**src/rtl/alu_pkg.sv**
```systemverilog
`default_nettype none
// +------------------------------------------------------------------+
// | alu_pkg : opcodes, FSM states and default width for alu_seq      |
// | rev 1.0                                                          |
// +------------------------------------------------------------------+
package alu_pkg;

   localparam int ALU_WIDTH = 32;

   // Opcodes shared with the ALU decoder
   localparam logic [2:0] ADD_ALU = 3'b000;
   localparam logic [2:0] SUB_ALU = 3'b001;
   localparam logic [2:0] AND_ALU = 3'b010;
   localparam logic [2:0] OR_ALU  = 3'b011;
   localparam logic [2:0] XOR_ALU = 3'b100;
   localparam logic [2:0] SLT_ALU = 3'b101;
   localparam logic [2:0] SHL_ALU = 3'b110;
   localparam logic [2:0] SHR_ALU = 3'b111;

   typedef enum logic [1:0] {
      ST_IDLE  = 2'b00,
      ST_SHIFT = 2'b01,
      ST_DONE  = 2'b10
   } alu_state_t;

   function automatic logic is_shift_op(input logic [2:0] op);
      return (op == SHL_ALU) || (op == SHR_ALU);
   endfunction

endpackage
`default_nettype wire

```
**src/rtl/alu_core.sv**
```systemverilog
`default_nettype none
// +------------------------------------------------------------------+
// | alu_core : combinational single-cycle ADD/SUB/AND/OR/XOR/SLT     |
// | rev 1.0                                                          |
// +------------------------------------------------------------------+
module alu_core
   import alu_pkg::*;
#(
   parameter int WIDTH = ALU_WIDTH
) (
   input  logic [2:0]       ctrl_i,
   input  logic [WIDTH-1:0] a_i,
   input  logic [WIDTH-1:0] b_i,
   output logic [WIDTH-1:0] y_o
);

   always_comb begin
      y_o = '0;
      unique case (ctrl_i)
         ADD_ALU: y_o = a_i + b_i;
         SUB_ALU: y_o = a_i - b_i;
         AND_ALU: y_o = a_i & b_i;
         OR_ALU:  y_o = a_i | b_i;
         XOR_ALU: y_o = a_i ^ b_i;
         SLT_ALU: y_o = {{(WIDTH-1){1'b0}}, ($signed(a_i) < $signed(b_i))};
         default: y_o = '0;   // shifts are handled by the sequencer
      endcase
   end

endmodule
`default_nettype wire

```
**src/rtl/alu_seq.sv**
```systemverilog
`default_nettype none
// +------------------------------------------------------------------+
// | alu_seq : registered ALU with start/busy/done, bit-serial shifts |
// | rev 1.0                                                          |
// +------------------------------------------------------------------+
module alu_seq
   import alu_pkg::*;
#(
   parameter int WIDTH = ALU_WIDTH,
   parameter int SHW   = $clog2(WIDTH)
) (
   input  logic             clk,
   input  logic             rst,
   input  logic             start,
   input  logic [2:0]       alu_control,
   input  logic [WIDTH-1:0] src_a,
   input  logic [WIDTH-1:0] src_b,
   output logic             busy,
   output logic             done,
   output logic [WIDTH-1:0] result,
   output logic             zero
);

   alu_state_t       state_q, state_d;
   logic [2:0]       op_q, op_d;
   logic [WIDTH-1:0] acc_q, acc_d;
   logic [SHW-1:0]   cnt_q, cnt_d;
   logic [WIDTH-1:0] result_q, result_d;
   logic             zero_q, zero_d;

   logic [WIDTH-1:0] core_y;
   logic [WIDTH-1:0] acc_shift;
   logic [SHW-1:0]   shamt;

   alu_core #(
      .WIDTH (WIDTH)
   ) u_core (
      .ctrl_i (alu_control),
      .a_i    (src_a),
      .b_i    (src_b),
      .y_o    (core_y)
   );

   assign shamt     = src_b[SHW-1:0];
   assign acc_shift = (op_q == SHL_ALU) ? {acc_q[WIDTH-2:0], 1'b0}
                                        : {1'b0, acc_q[WIDTH-1:1]};

   always_ff @(posedge clk or posedge rst) begin
      if (rst) begin
         state_q  <= ST_IDLE;
         op_q     <= ADD_ALU;
         acc_q    <= '0;
         cnt_q    <= '0;
         result_q <= '0;
         zero_q   <= 1'b1;
      end else begin
         state_q  <= state_d;
         op_q     <= op_d;
         acc_q    <= acc_d;
         cnt_q    <= cnt_d;
         result_q <= result_d;
         zero_q   <= zero_d;
      end
   end

   always_comb begin
      state_d  = state_q;
      op_d     = op_q;
      acc_d    = acc_q;
      cnt_d    = cnt_q;
      result_d = result_q;
      unique case (state_q)
         ST_IDLE: begin
            if (start) begin
               op_d = alu_control;
               if (!is_shift_op(alu_control)) begin
                  result_d = core_y;
                  state_d  = ST_DONE;
               end else if (shamt == '0) begin
                  result_d = src_a;
                  state_d  = ST_DONE;
               end else begin
                  acc_d   = src_a;
                  cnt_d   = shamt;
                  state_d = ST_SHIFT;
               end
            end
         end
         ST_SHIFT: begin
            acc_d = acc_shift;
            cnt_d = cnt_q - SHW'(1);
            if (cnt_q == SHW'(1)) begin
               result_d = acc_shift;
               state_d  = ST_DONE;
            end
         end
         ST_DONE: state_d = ST_IDLE;
         default: state_d = ST_IDLE;
      endcase
      // result_d equals result_q except on the edge entering DONE
      zero_d = (result_d == '0);
   end

   assign busy   = (state_q != ST_IDLE);
   assign done   = (state_q == ST_DONE);
   assign result = result_q;
   assign zero   = zero_q;

endmodule
`default_nettype wire
```
**config.mk**
```make
export PLATFORM = ihp-sg13g2
export DESIGN_NAME = alu_seq
export DESIGN_NICKNAME = d
export VERILOG_FILES = /design/src/rtl/alu_pkg.sv /design/src/rtl/alu_core.sv /design/src/rtl/alu_seq.sv
export SDC_FILE = /design/constraint.sdc
export NUM_CORES = 1
export LEC_CHECK = 0
export BUFFER_PORTS_ARGS = -buffer_cell sg13g2_buf_2
export CAP_MARGIN = 30
export CORE_MARGIN = 20
export CORE_UTILIZATION = 35
export CTS_CLUSTER_DIAMETER = 120
export DETAILED_ROUTE_END_ITERATION = 6
export SYNTH_ARGS = -nofsm -noshare
export SYNTH_HDL_FRONTEND = slang
export SYNTH_SLANG_ARGS = --single-unit
```
**constraint.sdc**
```tcl
create_clock -name clk -period 3.4 [get_ports clk]
set_clock_uncertainty 0.1 [all_clocks]
set_input_delay 0.34 -clock clk [delete_from_list [all_inputs] [get_ports clk]]
set_output_delay 0.34 -clock clk [all_outputs]
set_load 0.03 [all_outputs]
```
After elaboration in Yosys (flattened, before gate mapping)
Cells that the tools add are included.
{ "word_totals": {"reg_bits": 75, "inputBits": 70} }
{ "op_classes": {"addsub": 3, "order_cmp": 1, "eq_ne": 15, "n_mux": 20, "bitwise_logic": 3, "reduce_logical": 10} }
{ "op_table": {"columns": ["operator", "n"], "rows": [
  ["2-to-1 mux 32 bit", 8],
  ["one-hot mux 32 bit (6 select lines)", 1],
  ["one-hot mux 32 bit (2 select lines)", 2],
  ["adder 32 bit", 1],
  ["AND 32 bit", 1],
  ["zero test 32 bit", 1],
  ["< comparator 32 bit", 1],
  ["OR 32 bit", 1],
  ["subtractor 32 bit", 1],
  ["XOR 32 bit", 1],
  ["equality test 3 bit (second input constant)", 5],
  ["2-to-1 mux 5 bit", 3],
  ["one-hot mux 5 bit (2 select lines)", 1],
  ["2-to-1 mux 2 bit", 4],
  ["!= test 2 bit (second input constant)", 4],
  ["equality test 3 x 2 -> 1 bit (second input constant)", 2],
  ["equality test 5 x 1 -> 1 bit (second input constant)", 1],
  ["zero test 5 bit", 1],
  ["subtractor 5 x 1 -> 5 bit (second input constant)", 1],
  ["one-hot mux 2 bit (2 select lines)", 1],
  ["AND reduction 2 bit", 2],
  ["AND reduction 4 bit", 1],
  ["nonzero test 2 bit", 2],
  ["equality test 3 x 1 -> 1 bit (second input constant)", 1],
  ["other kinds (5)", 5]
]} }

Depth between registers and ports, before layout
Gate-level depths: netlist of the first run.
{ "logic_depth": {"ltp_word": 6, "ltp_mapped": 20, "depth_no_buf": 14} }

Cells and area by module
A second synthesis of the first run with hierarchy kept.
{ "unflattened": {"hier_cells": 1499, "area_unflattened_um2": 17158.9} }
{ "by_module_without_submodules": {"columns": ["module", "instances", "cells_each", "area_per_inst_um2", "seq_area_each_um2"], "rows": [
  ["alu_core", 1, 934, 8673.7, 0.0],
  ["alu_seq", 1, 565, 8485.2, 3674.2]
]} }

Worst setup path after synthesis of the first run
OpenSTA, ideal clock, no wires.
{ "synth_path": {"path_type": "input -> register", "startpoint": "input port src_b[0]", "endpoint": "register zero_q, in the netlist zero", "setup_ps": 137, "t_arrival_ps": 2445, "required_ps": 3163, "path_slack_ps": 718, "cell_stages": 19, "cell_sequence": "buf_8 -> nor2b_2 -> a221oi_1 -> a221oi_1 -> buf_4 -> a221oi_1 -> buf_4 -> or4_1 -> o21ai_1 -> a21oi_2 -> a21o_1 -> buf_4 -> a221oi_1 -> buf_2 -> nor2_1 -> mux2_1 -> a22oi_1 -> a221oi_1 -> nand4_1"} }
{ "synth_between": {"elab_chain_len": 6} }
{ "synth_lines": {"columns": ["item", "line_no", "text"], "rows": [
  ["from (decl)", "alu_seq.sv:17", "input logic [WIDTH-1:0] src_b,"],
  ["subtractor 32 bit, or another cell as far along", "alu_core.sv:21", "SUB_ALU: y_o = a_i - b_i;"],
  ["one-hot mux 32 bit (6 select lines) / 2-to-1 mux 32 bit (equally long branches)", "alu_core.sv:19, alu_seq.sv:79", null],
  ["2-to-1 mux 32 bit *", "alu_seq.sv:76", "if (!is_shift_op(alu_control)) begin"],
  ["2-to-1 mux 32 bit *", "alu_seq.sv:74", "if (start) begin"],
  ["one-hot mux 32 bit (2 select lines) *", "alu_seq.sv:72", "unique case (state_q)"],
  ["zero test 32 bit *", "alu_seq.sv:101", "zero_d = (result_d == '0);"],
  ["to (signal assigned)", "alu_seq.sv:62", "zero_q <= zero_d;"],
  ["to (decl)", "alu_seq.sv:29", "logic zero_q, zero_d;"]
]} }
Every way passes the cells marked *; elsewhere a longest branch is shown, timed or not.
A chain may end at the register's enable or synchronous reset.

Worst setup path after layout of the first run
{ "layout_path": {"startpoint": "input port src_b[2]", "endpoint": "register zero_q, in the netlist zero"} }
{ "layout_between": {"elab_chain_len": 6} }
{ "layout_lines": {"columns": ["item", "line_no", "text"], "rows": [
  ["subtractor 32 bit, or another cell as far along", "alu_core.sv:21", null],
  ["one-hot mux 32 bit (6 select lines) / 2-to-1 mux 32 bit (equally long branches)", "alu_core.sv:19, alu_seq.sv:79", null],
  ["2-to-1 mux 32 bit *", "alu_seq.sv:76", null],
  ["2-to-1 mux 32 bit *", "alu_seq.sv:74", null],
  ["one-hot mux 32 bit (2 select lines) *", "alu_seq.sv:72", null],
  ["via result_d[29]", "alu_seq.sv:28", "logic [WIDTH-1:0] result_q, result_d;"],
  ["zero test 32 bit *", "alu_seq.sv:101", null]
]} }
Mark *: on every way through the listed nets, which the timed path passes. The rest lies on a longest branch.

==> flow_summary.yaml, run 1 <==
status:
  status: "finished with violations"
  violations: "max-fanout violations"
logic_synthesis:
  synth_mux_area_share_pct: 7.47
  synth-simple-area-share_pct: 30.2
  synth_compound_area_share_pct: 28.0
  ys_types: 33
  avgSynthCellArea_um2: 11.7
  ys_seq_area_share_pct: 21.6
  synth_comb_area_leader: "simple AND/OR/NAND/NOR gates"
  synth_cells: 1453
  ys_ff_latch: 75
  netlist_area_mm2: 0.0170
  synth-xor-area-share_pct: 3.76
  synth_warnings: 1
  synth_nets: 1523
placement:
  dp_hpwl_um: 40700
  placed_area_mm2: 0.0177
  place_congestion: 0.531
  io_buffers: 104
  place_inst: 1542
global_routing:
  grt_pass1_wl_um: 74000
  antenna_found_initial: 0
  first_global_vias: 10682
  overflow: 0
  grt_max_degree: 17
  track_usage_pct: 9.29
setup_path:
  cp_data_arrival_time_ns: 3.06
  rr_startpoint: "cnt_q[0]"
  r2r_slack_ns: 0.45
  critical_path.max_fanout: 8
  cp.required_ns: 3.46
  r2r_end: "zero"
  startpoint_type: "input pin"
  end_kind: "flip-flop"
  worstSetupPathType: "input pin to flip-flop"
  rr_worst_depth: 14
power:
  ir_drop_mv: 4.27
  p_total_mw: 5.09
  p_per_area_mw_per_mm2: 275
  leakagePower_nw: 1860
run:
  cap_violations: 0
finish:
  fin_cells: 1564
  diodes: 0
  fillers: 3192
  fin_area_mm2: 0.0185
  drive_above_1_share_pct: 8.44
  final_core_util_pct: 39.0
  syn2layout_area_growth_pct: 8.70
  fin_nets: 1631
detailed_routing:
  wire_per_inst_um: 31.6
  drc: 0
  num_vias: 11063
  routed_wl_um: 49400
  viasPerCell: 7.07
  antenna_left: 0
  first_iter_violations: 877
  first_pass_iters: 5
floorplanning:
  initial_core_util_pct: 35.9
  die_h_um: 260
  die_area_mm2: 0.0678
  nWellTaps: 0
  core_mm2: 0.0474
  io_pins: 105
  die_w_um: 260
  rows: 57
timing:
  slew_headroom_pct: 78.6
  drv_slew: 0
  drv_fanout: 1
  max_freq_mhz: 333
  period_minus_slack_ns: 3.00
  rsz0062_at_grt: "false"
  setup_violations: 0
  tightest_slew_ns: 0.537
  setup_tns_ns: 0
  timing.final.crit_share_pct: 88.2
  finalHoldViolCount: 0
cts:
  tritoncts: "built"
  cts.sinks: 75
  cts-root-buf: "buf_8"
  htree_levels: 4
  numCtsBuffers: 17
  cts_resized: 0
  holdBufCountCts: 0
  path_clk_slew_ns: 0.03
  cts_setup_buffers: 0
  clkLatencyLatePin_ns: 0.30
  max-clock-path-buffers: 2
hold_path:
  worstHoldStart: "op_q[2]"
  whs_endpoint: "op_q[2]"
  hold_depth: 2
  hold_path.class: "flip-flop to flip-flop"
==> worst max path at each step <==
stage                        start  endpoint  slack [ns]  depth (start not counted)
after detailed placement  src_b[2]      zero        0.09                         16
after global routing      src_a[4]      zero        0.12                         18
final                     src_b[2]      zero        0.40                         16
after floorplan           src_b[0]      zero        0.72                         19
after CTS                 src_b[2]      zero        0.38                         16
after global placement    src_b[0]      zero        0.15                         16
==> power by group <==
| part | internal (mW) | switching [mW] |
|---|---|---|
| Sequential | 1.75 | 0.253 |
| Clock | 0.708 | 0.306 |
| Combinational | 0.846 | 1.22 |
| Total | 3.30 | 1.78 |
==> registers in the layout (all words and copies together) (netlist names) <==
signal   count
op_q         3
acc_q       32
state_q      2
result      32
zero         1
cnt_q        5
==> per-layer routing <==
layer	up-vias	global-route usage (%)	routed length, um
Metal5	-	0	13
Metal4	4	0.159	2760
Metal3	468	15.5	23000
Metal2	5232	22.2	23600
Metal1	5359	-	-
==> cell usage after synthesis, drive strengths merged <==
| library cell | number | area share, % |
|---|---|---|
| xnor2 | 27 | 2.3 |
| xor2 | 17 | 1.5 |
| and3 | 11 | 0.82 |
| nand4 | 17 | 1.1 |
| dfrbpq | 75 | 22 |
| inv | 55 | 1.8 |
| buf | 149 | 7.2 |
| and4 | 7 | 0.60 |
| nor2b | 34 | 1.8 |
| nand2b | 42 | 2.2 |
| nor4 | 19 | 1.4 |
| and2 | 33 | 1.8 |
| nand3 | 27 | 1.4 |
| or4 | 5 | 0.43 |
| or3 | 19 | 1.4 |
| nand2 | 149 | 6.4 |
| nand3b | 10 | 0.75 |
| a221oi | 41 | 3.5 |
| a21oi | 186 | 10 |
| mux2 | 70 | 7.5 |
| nor2 | 140 | 6.0 |
| a22oi | 40 | 2.6 |
| or2 | 24 | 1.3 |
| a21o | 53 | 4.0 |
| nor3 | 52 | 2.8 |
| o21ai | 151 | 8.1 |
==> cells in the final DEF (no fill, tap or decap), types with 17 or more instances in the layout <==
cell / count
xnor2_1: 27
a22oi_1: 40
or2_1: 24
inv_1: 60
nand3_1: 27
nor2_1: 139
nor2b_1: 33
nand4_1: 17
xor2_1: 17
mux2_1: 70
a221oi_1: 41
buf_1: 129
nor3_1: 52
nand2b_1: 42
buf_2: 109
a21o_1: 53
o21ai_1: 151
or3_1: 19
nand2_1: 149
and2_1: 33
a21oi_1: 185
dfrbpq_1: 75
==> critical path, stage by stage <==
cell	delay [ns]
buf_2	0.09
nor2b_1	0.16
a221oi_1	0.07
a221oi_1	0.30
a221oi_1	0.28
or4_1	0.31
o21ai_1	0.09
a21oi_2	0.12
a21o_1	0.17
a221oi_1	0.35
buf_1	0.17
o21ai_1	0.08
nand3_1	0.05
nand4_1	0.17
nor4_2	0.19
nand4_1	0.12
==> per-stage QoR <==
stage               hold WS [ns]  worst slack (ns)
global placement           0.171             0.154
finish                     0.190             0.401
CTS                        0.191             0.381
global route               0.201             0.124
floorplan                  0.160             0.718
detailed placement         0.183            0.0907
==> cells by family after synthesis <==
group,after synthesis
compound gates,471
xor+xnor,44
buf+inv,204
flops,75
mux,70
simple gates,589
==> final cells by class <==
cell class | count | area [um^2] | share of cell area, %
Inverter | 55 | 299 | 1.62
Timing Repair Buffer | 238 | 1930 | 10.4
Clock inverter | 5 | 27.2 | 0.147
Sequential cell | 75 | 3670 | 19.9
Multi-Input combinational cell | 1174 | 11800 | 63.9
Clock buffer | 17 | 749 | 4.05
Power figures use the tool's default switching activity.
==> inputs of run 2 (changes only) <==
- PLACE_DENSITY_LB_ADDON: unset -> 0.2
==> run 2 against run 1 <==
The run still ends with max-fanout violations unresolved; total power grew 0.18%; sequential power is essentially flat; routed wire length grew 1.3%; design area grew 0.46%; global-route usage grew 0.18 points; utilization grew 0.18 points; critical endpoint unchanged.
==> flow_summary.yaml, run 2 (synthesis gave the netlist of run 1 again) <==
status:
  status: "finished with violations"
  violations: "max-fanout violations"
setup_path:
  path_buf_inv: 3
  critical_path.max_fanout: 8
  cp_data_arrival_time_ns: 3.16
  cpPeakStageDelay_ns: 0.24
  cp.required_ns: 3.46
  path_cells: "buf_2 -> buf_1 -> a21oi_1 -> nor3_1 -> nor4_2 -> o21ai_1 -> buf_1 -> nor4_2 -> or3_1 -> nand4_1 -> a21o_1 -> a221oi_1 -> nor2_2 -> nand4_1 -> nand4_1 -> nor4_2 -> nand4_1"
  r2r_end: "zero"
  rr_startpoint: "cnt_q[0]"
  worstSetupPathType: "input pin to flip-flop"
  worst_path_most_repeated_cell: "nand4_1"
  r2r_slack_ns: 0.50
  startpoint: "src_b[0]"
  end_kind: "flip-flop"
  slowest_stage: "nor4_2"
  cp_top_family: "simple AND/OR/NAND/NOR gates"
  rr_worst_depth: 15
  startpoint_type: "input pin"
detailed_routing:
  drc: 0
  viasPerCell: 6.83
  num_vias: 10743
  antenna_left: 0
  first_pass_iters: 5
  routed_wl_um: 50000
  wire_per_inst_um: 31.8
  first_iter_violations: 627
finish:
  drive_above_1_share_pct: 8.84
  final_common_cell: "a21oi_1"
  final_core_util_pct: 39.2
  layout_common_cells: "a21oi_1, o21ai_1, nand2_1"
  diodes: 0
  fin_nets: 1639
  syn2layout_area_growth_pct: 9.20
timing:
  worst_hold_slack_ns: 0.188
  tightest_slew_ns: 0.566
  rsz0062_at_grt: "false"
  finalHoldViolCount: 0
  worst_slack_ns: 0.297
  setup_violations: 0
  setup_tns_ns: 0
  max_freq_mhz: 322
  slew_headroom_pct: 77.4
  drv_slew: 0
  period_minus_slack_ns: 3.10
  drv_fanout: 1
  timing.final.crit_share_pct: 91.3
global_routing:
  grt_max_degree: 17
  overflow: 0
  grt_busiest_layer: "Metal2"
  grt_pass1_wl_um: 74900
  use_metal4_pct: 0.114
  grt_use_metal2_pct: 21.8
  grt.metal3_usage_pct: 16.5
  track_usage_pct: 9.47
  first_global_vias: 10647
  antenna_found_initial: 0
power:
  clock_power_share_pct: 19.9
  combPwrFrac_pct: 40.8
  ir_drop_mv: 9.51
  seqPwrFrac_pct: 39.3
  p_per_area_mw_per_mm2: 274
  leakagePower_nw: 1860
  switching_share_pct: 35.0
  internal_power_mw: 3.31
  p_sw_mw: 1.78
cts:
  max-clock-path-buffers: 2
  cts_resized: 0
  clkLatencyLatePin_ns: 0.29
  path_clk_slew_ns: 0.03
  tritoncts: "built"
  cts_setup_buffers: 0
  numCtsBuffers: 17
  cts-root-buf: "buf_8"
  cts.sinks: 75
  holdBufCountCts: 0
  htree_levels: 4
hold_path:
  hold_path.class: "flip-flop to flip-flop"
  worstHoldStart: "op_q[2]"
  hold_depth: 2
  whs_endpoint: "op_q[2]"
floorplanning:
  initial_core_util_pct: 35.9
  rows: 57
  nWellTaps: 0
  die_area_mm2: 0.0678
  die_h_um: 260
  die_w_um: 260
  core_mm2: 0.0474
  io_pins: 105
placement:
  place_congestion: 0.520
  dp_hpwl_um: 41600
  place_ws_ns: -0.0508
  io_buffers: 104
run:
  cap_violations: 0
-- run 2: changes by cell type in the layout (fill, tap and decap cells not counted) --
cell,change
buf_1,+2
nor4_1,-1
nor4_2,+1
buf_4,+1
buf_2,+5
-- run 2: power groups by stage --
stage / clock network, mW / registers, mW / logic [mW]
2_1_floorplan: 0 / 2.04 / 1.35
3_3_place_gp: 0 / 2.01 / 2.05
3_5_place_dp: 0 / 2.01 / 2.06
4_1_cts: 1.02 / 2.00 / 2.07
5_1_grt: 1.05 / 2.04 / 2.28
6_report: 1.01 / 2.00 / 2.08
-- run 2: worst max-delay path by stage --
| stage | end | slack [ns] | cells past startpoint |
|---|---|---|---|
| CTS | zero | 0.25 | 17 |
| finish | zero | 0.30 | 17 |
| floorplan | zero | 0.72 | 19 |
| detailed placement | zero | -0.05 | 17 |
| global route | zero | 0.09 | 17 |
| global placement | zero | -0.03 | 17 |
-- run 2: metrics by stage --
stage	power, mW	instances	cell area, um^2
5_1_grt	5.38	1572	18600
6_report	5.09	1572	18600
3_3_place_gp	4.06	1550	17800
2_1_floorplan	3.40	1453	17000
3_5_place_dp	4.07	1550	17800
4_1_cts	5.10	1572	18600
-- run 2: final cells by class --
class	count	area (um^2)
clock buffer	17	749
clock inverter	5	27.2
fill	3163	28800
inverter	55	299
multi-input combinational	1174	11800
sequential	75	3670
timing repair buffer	246	2000
-- run 2: worst reg2reg max path: cells and delay by family, from the launching register on --
family	cells	stage delay (ns)
AND/OR/NAND/NOR	8	1.34
AO/OA/AOI/OAI	4	0.55
buffers and inverters	3	0.52
flip-flops	1	0.25
-- run 2: layer usage --
metal | up-vias | routed length (um)
Metal1 | 5373 | -
Metal2 | 5104 | 24100
Metal3 | 264 | 24200
Metal4 | 2 | 1670
Metal5 | - | 16
==> inputs of run 3 (changes only) <==
- CORE_UTILIZATION: 35 -> 40
- PLACE_DENSITY: unset -> 0.54
- PLACE_DENSITY_LB_ADDON: 0.2 -> unset
==> run 3 against run 2 <==
The run still ends with max-fanout violations unresolved; worst hold slack got worse by 0.0044 ns; critical path depth increased by 1; routed wire length decreased by 1.4%; clock power about the same; non-clock buffer count increased by 1; die area decreased by 11%; flip-flop and latch count unchanged; sequential power about the same; combinational power about the same; global-route usage increased by 1.0 points; design area about the same; via count increased by 0.28%; largest power group unchanged.
==> flow_summary.yaml, run 3 (synthesis gave the netlist of run 1 again) <==
status:
  status: "finished with violations"
  violations: "max-fanout violations"
finish:
  drive_above_1_share_pct: 8.90
  final_core_util_pct: 45.0
  fin_area_mm2: 0.0186
  diodes: 0
  fin_nets: 1640
  layout_common_cells: "a21oi_1, o21ai_1, nand2_1"
  syn2layout_area_growth_pct: 9.25
  final_common_cell: "a21oi_1"
timing:
  rsz0062_at_grt: "false"
  max_freq_mhz: 322
  drv_fanout: 1
  finalHoldViolCount: 0
  timing.final.crit_share_pct: 91.4
  drv_slew: 0
  setup_violations: 0
  worst_slack_ns: 0.291
  tightest_slew_ns: 0.516
  slew_headroom_pct: 79.4
  period_minus_slack_ns: 3.11
detailed_routing:
  first_pass_iters: 5
  viasPerCell: 6.85
  drc: 0
  wire_per_inst_um: 31.3
  routed_wl_um: 49300
  first_iter_violations: 786
  antenna_left: 0
  num_vias: 10773
setup_path:
  rr_worst_depth: 14
  startpoint_type: "input pin"
  critical_path.max_fanout: 8
  path_cells: "buf_2 -> buf_1 -> a21oi_1 -> nor3_1 -> nor4_2 -> o21ai_1 -> buf_1 -> nor3_1 -> o21ai_1 -> nand3_1 -> buf_1 -> a221oi_1 -> a221oi_1 -> nor2_2 -> nand4_1 -> nand4_1 -> nor4_2 -> nand4_1"
  cp.depth: 18
  r2r_end: "zero"
  cp_top_family: "simple AND/OR/NAND/NOR gates"
  crit_path_end: "zero"
  cp_data_arrival_time_ns: 3.17
  startpoint: "src_b[0]"
  slowest_stage: "nor3_1"
  rr_startpoint: "op_q[0]"
  worstSetupPathType: "input pin to flip-flop"
  r2r_slack_ns: 0.56
  path_buf_inv: 4
  end_kind: "flip-flop"
  cp.required_ns: 3.46
  cpPeakStageDelay_ns: 0.36
placement:
  io_buffers: 104
  dp_hpwl_um: 41100
  place_ws_ns: -0.0474
  place_congestion: 0.519
  placed_area_mm2: 0.0178
global_routing:
  track_usage_pct: 10.5
  antenna_found_initial: 0
  grt_max_degree: 17
  overflow: 0
  first_global_vias: 10845
  grt_pass1_wl_um: 74800
floorplanning:
  nWellTaps: 0
  io_pins: 105
  die_area_mm2: 0.0606
  die_h_um: 246
  rows: 53
  initial_core_util_pct: 41.2
  core_mm2: 0.0413
  die_w_um: 246
cts:
  cts-root-buf: "buf_8"
  holdBufCountCts: 0
  cts.sinks: 75
  htree_levels: 4
  path_clk_slew_ns: 0.03
  clkLatencyLatePin_ns: 0.30
  tritoncts: "built"
  max-clock-path-buffers: 2
  numCtsBuffers: 17
hold_path:
  worstHoldStart: "acc_q[31]"
  hold_path.class: "flip-flop to flip-flop"
power:
  leakagePower_nw: 1480
  ir_drop_mv: 11.8
  p_per_area_mw_per_mm2: 273
run:
  cap_violations: 0
## run 3: layout make-up
cell class / instances / area [um^2]
timing repair buffer: 247 / 2010
sequential: 75 / 3670
clock inverter: 5 / 27.2
clock buffer: 17 / 749
multi-input combinational: 1174 / 11800
inverter: 55 / 299
fill: 2723 / 22700
## run 3: stage by stage
step	hold WS [ns]	TNS, ns	total power [mW]	cells
after CTS	0.184	0	5.08	1573
after floorplan	0.160	0	3.40	1453
final	0.183	0	5.08	1573
after global placement	0.175	-0.0337	4.06	1551
after global routing	0.203	0	5.37	1573
after detailed placement	0.176	-0.0474	4.06	1551
## run 3: report_power, final
group          internal, mW  switching, mW
combinational         0.853           1.22
sequential             1.75          0.238
clock                 0.708          0.305
total                  3.31           1.76
## run 3: worst min path at each step
stage	slack, ns	cells after the start	end
after floorplan	0.16	2	op_q[0]
after global placement	0.17	2	op_q[0]
after detailed placement	0.18	2	acc_q[31]
after CTS	0.18	2	acc_q[31]
after global routing	0.20	2	op_q[0]
final	0.18	2	acc_q[31]
## run 3: routing by layer
layer | share of wire (%) | track usage (%) | wire (um)
Metal5 | 0.077 | 0 | 38
Metal4 | 3.7 | 0.0500 | 1840
Metal3 | 48 | 18.0 | 23600
Metal2 | 48 | 24.6 | 23800
## run 3: repair_timing
action | 4_1_cts | 5_1_grt
endpoints found under the setup margin | 0 | 1
setup buffers | 0 | 0
resized for setup | 0 | 1
## run 3: tightest hold or removal path: stages, from the launching register on
cell and delay, ns:
dfrbpq_1 0.18, nand2_1 0.04, o21ai_1 0.04
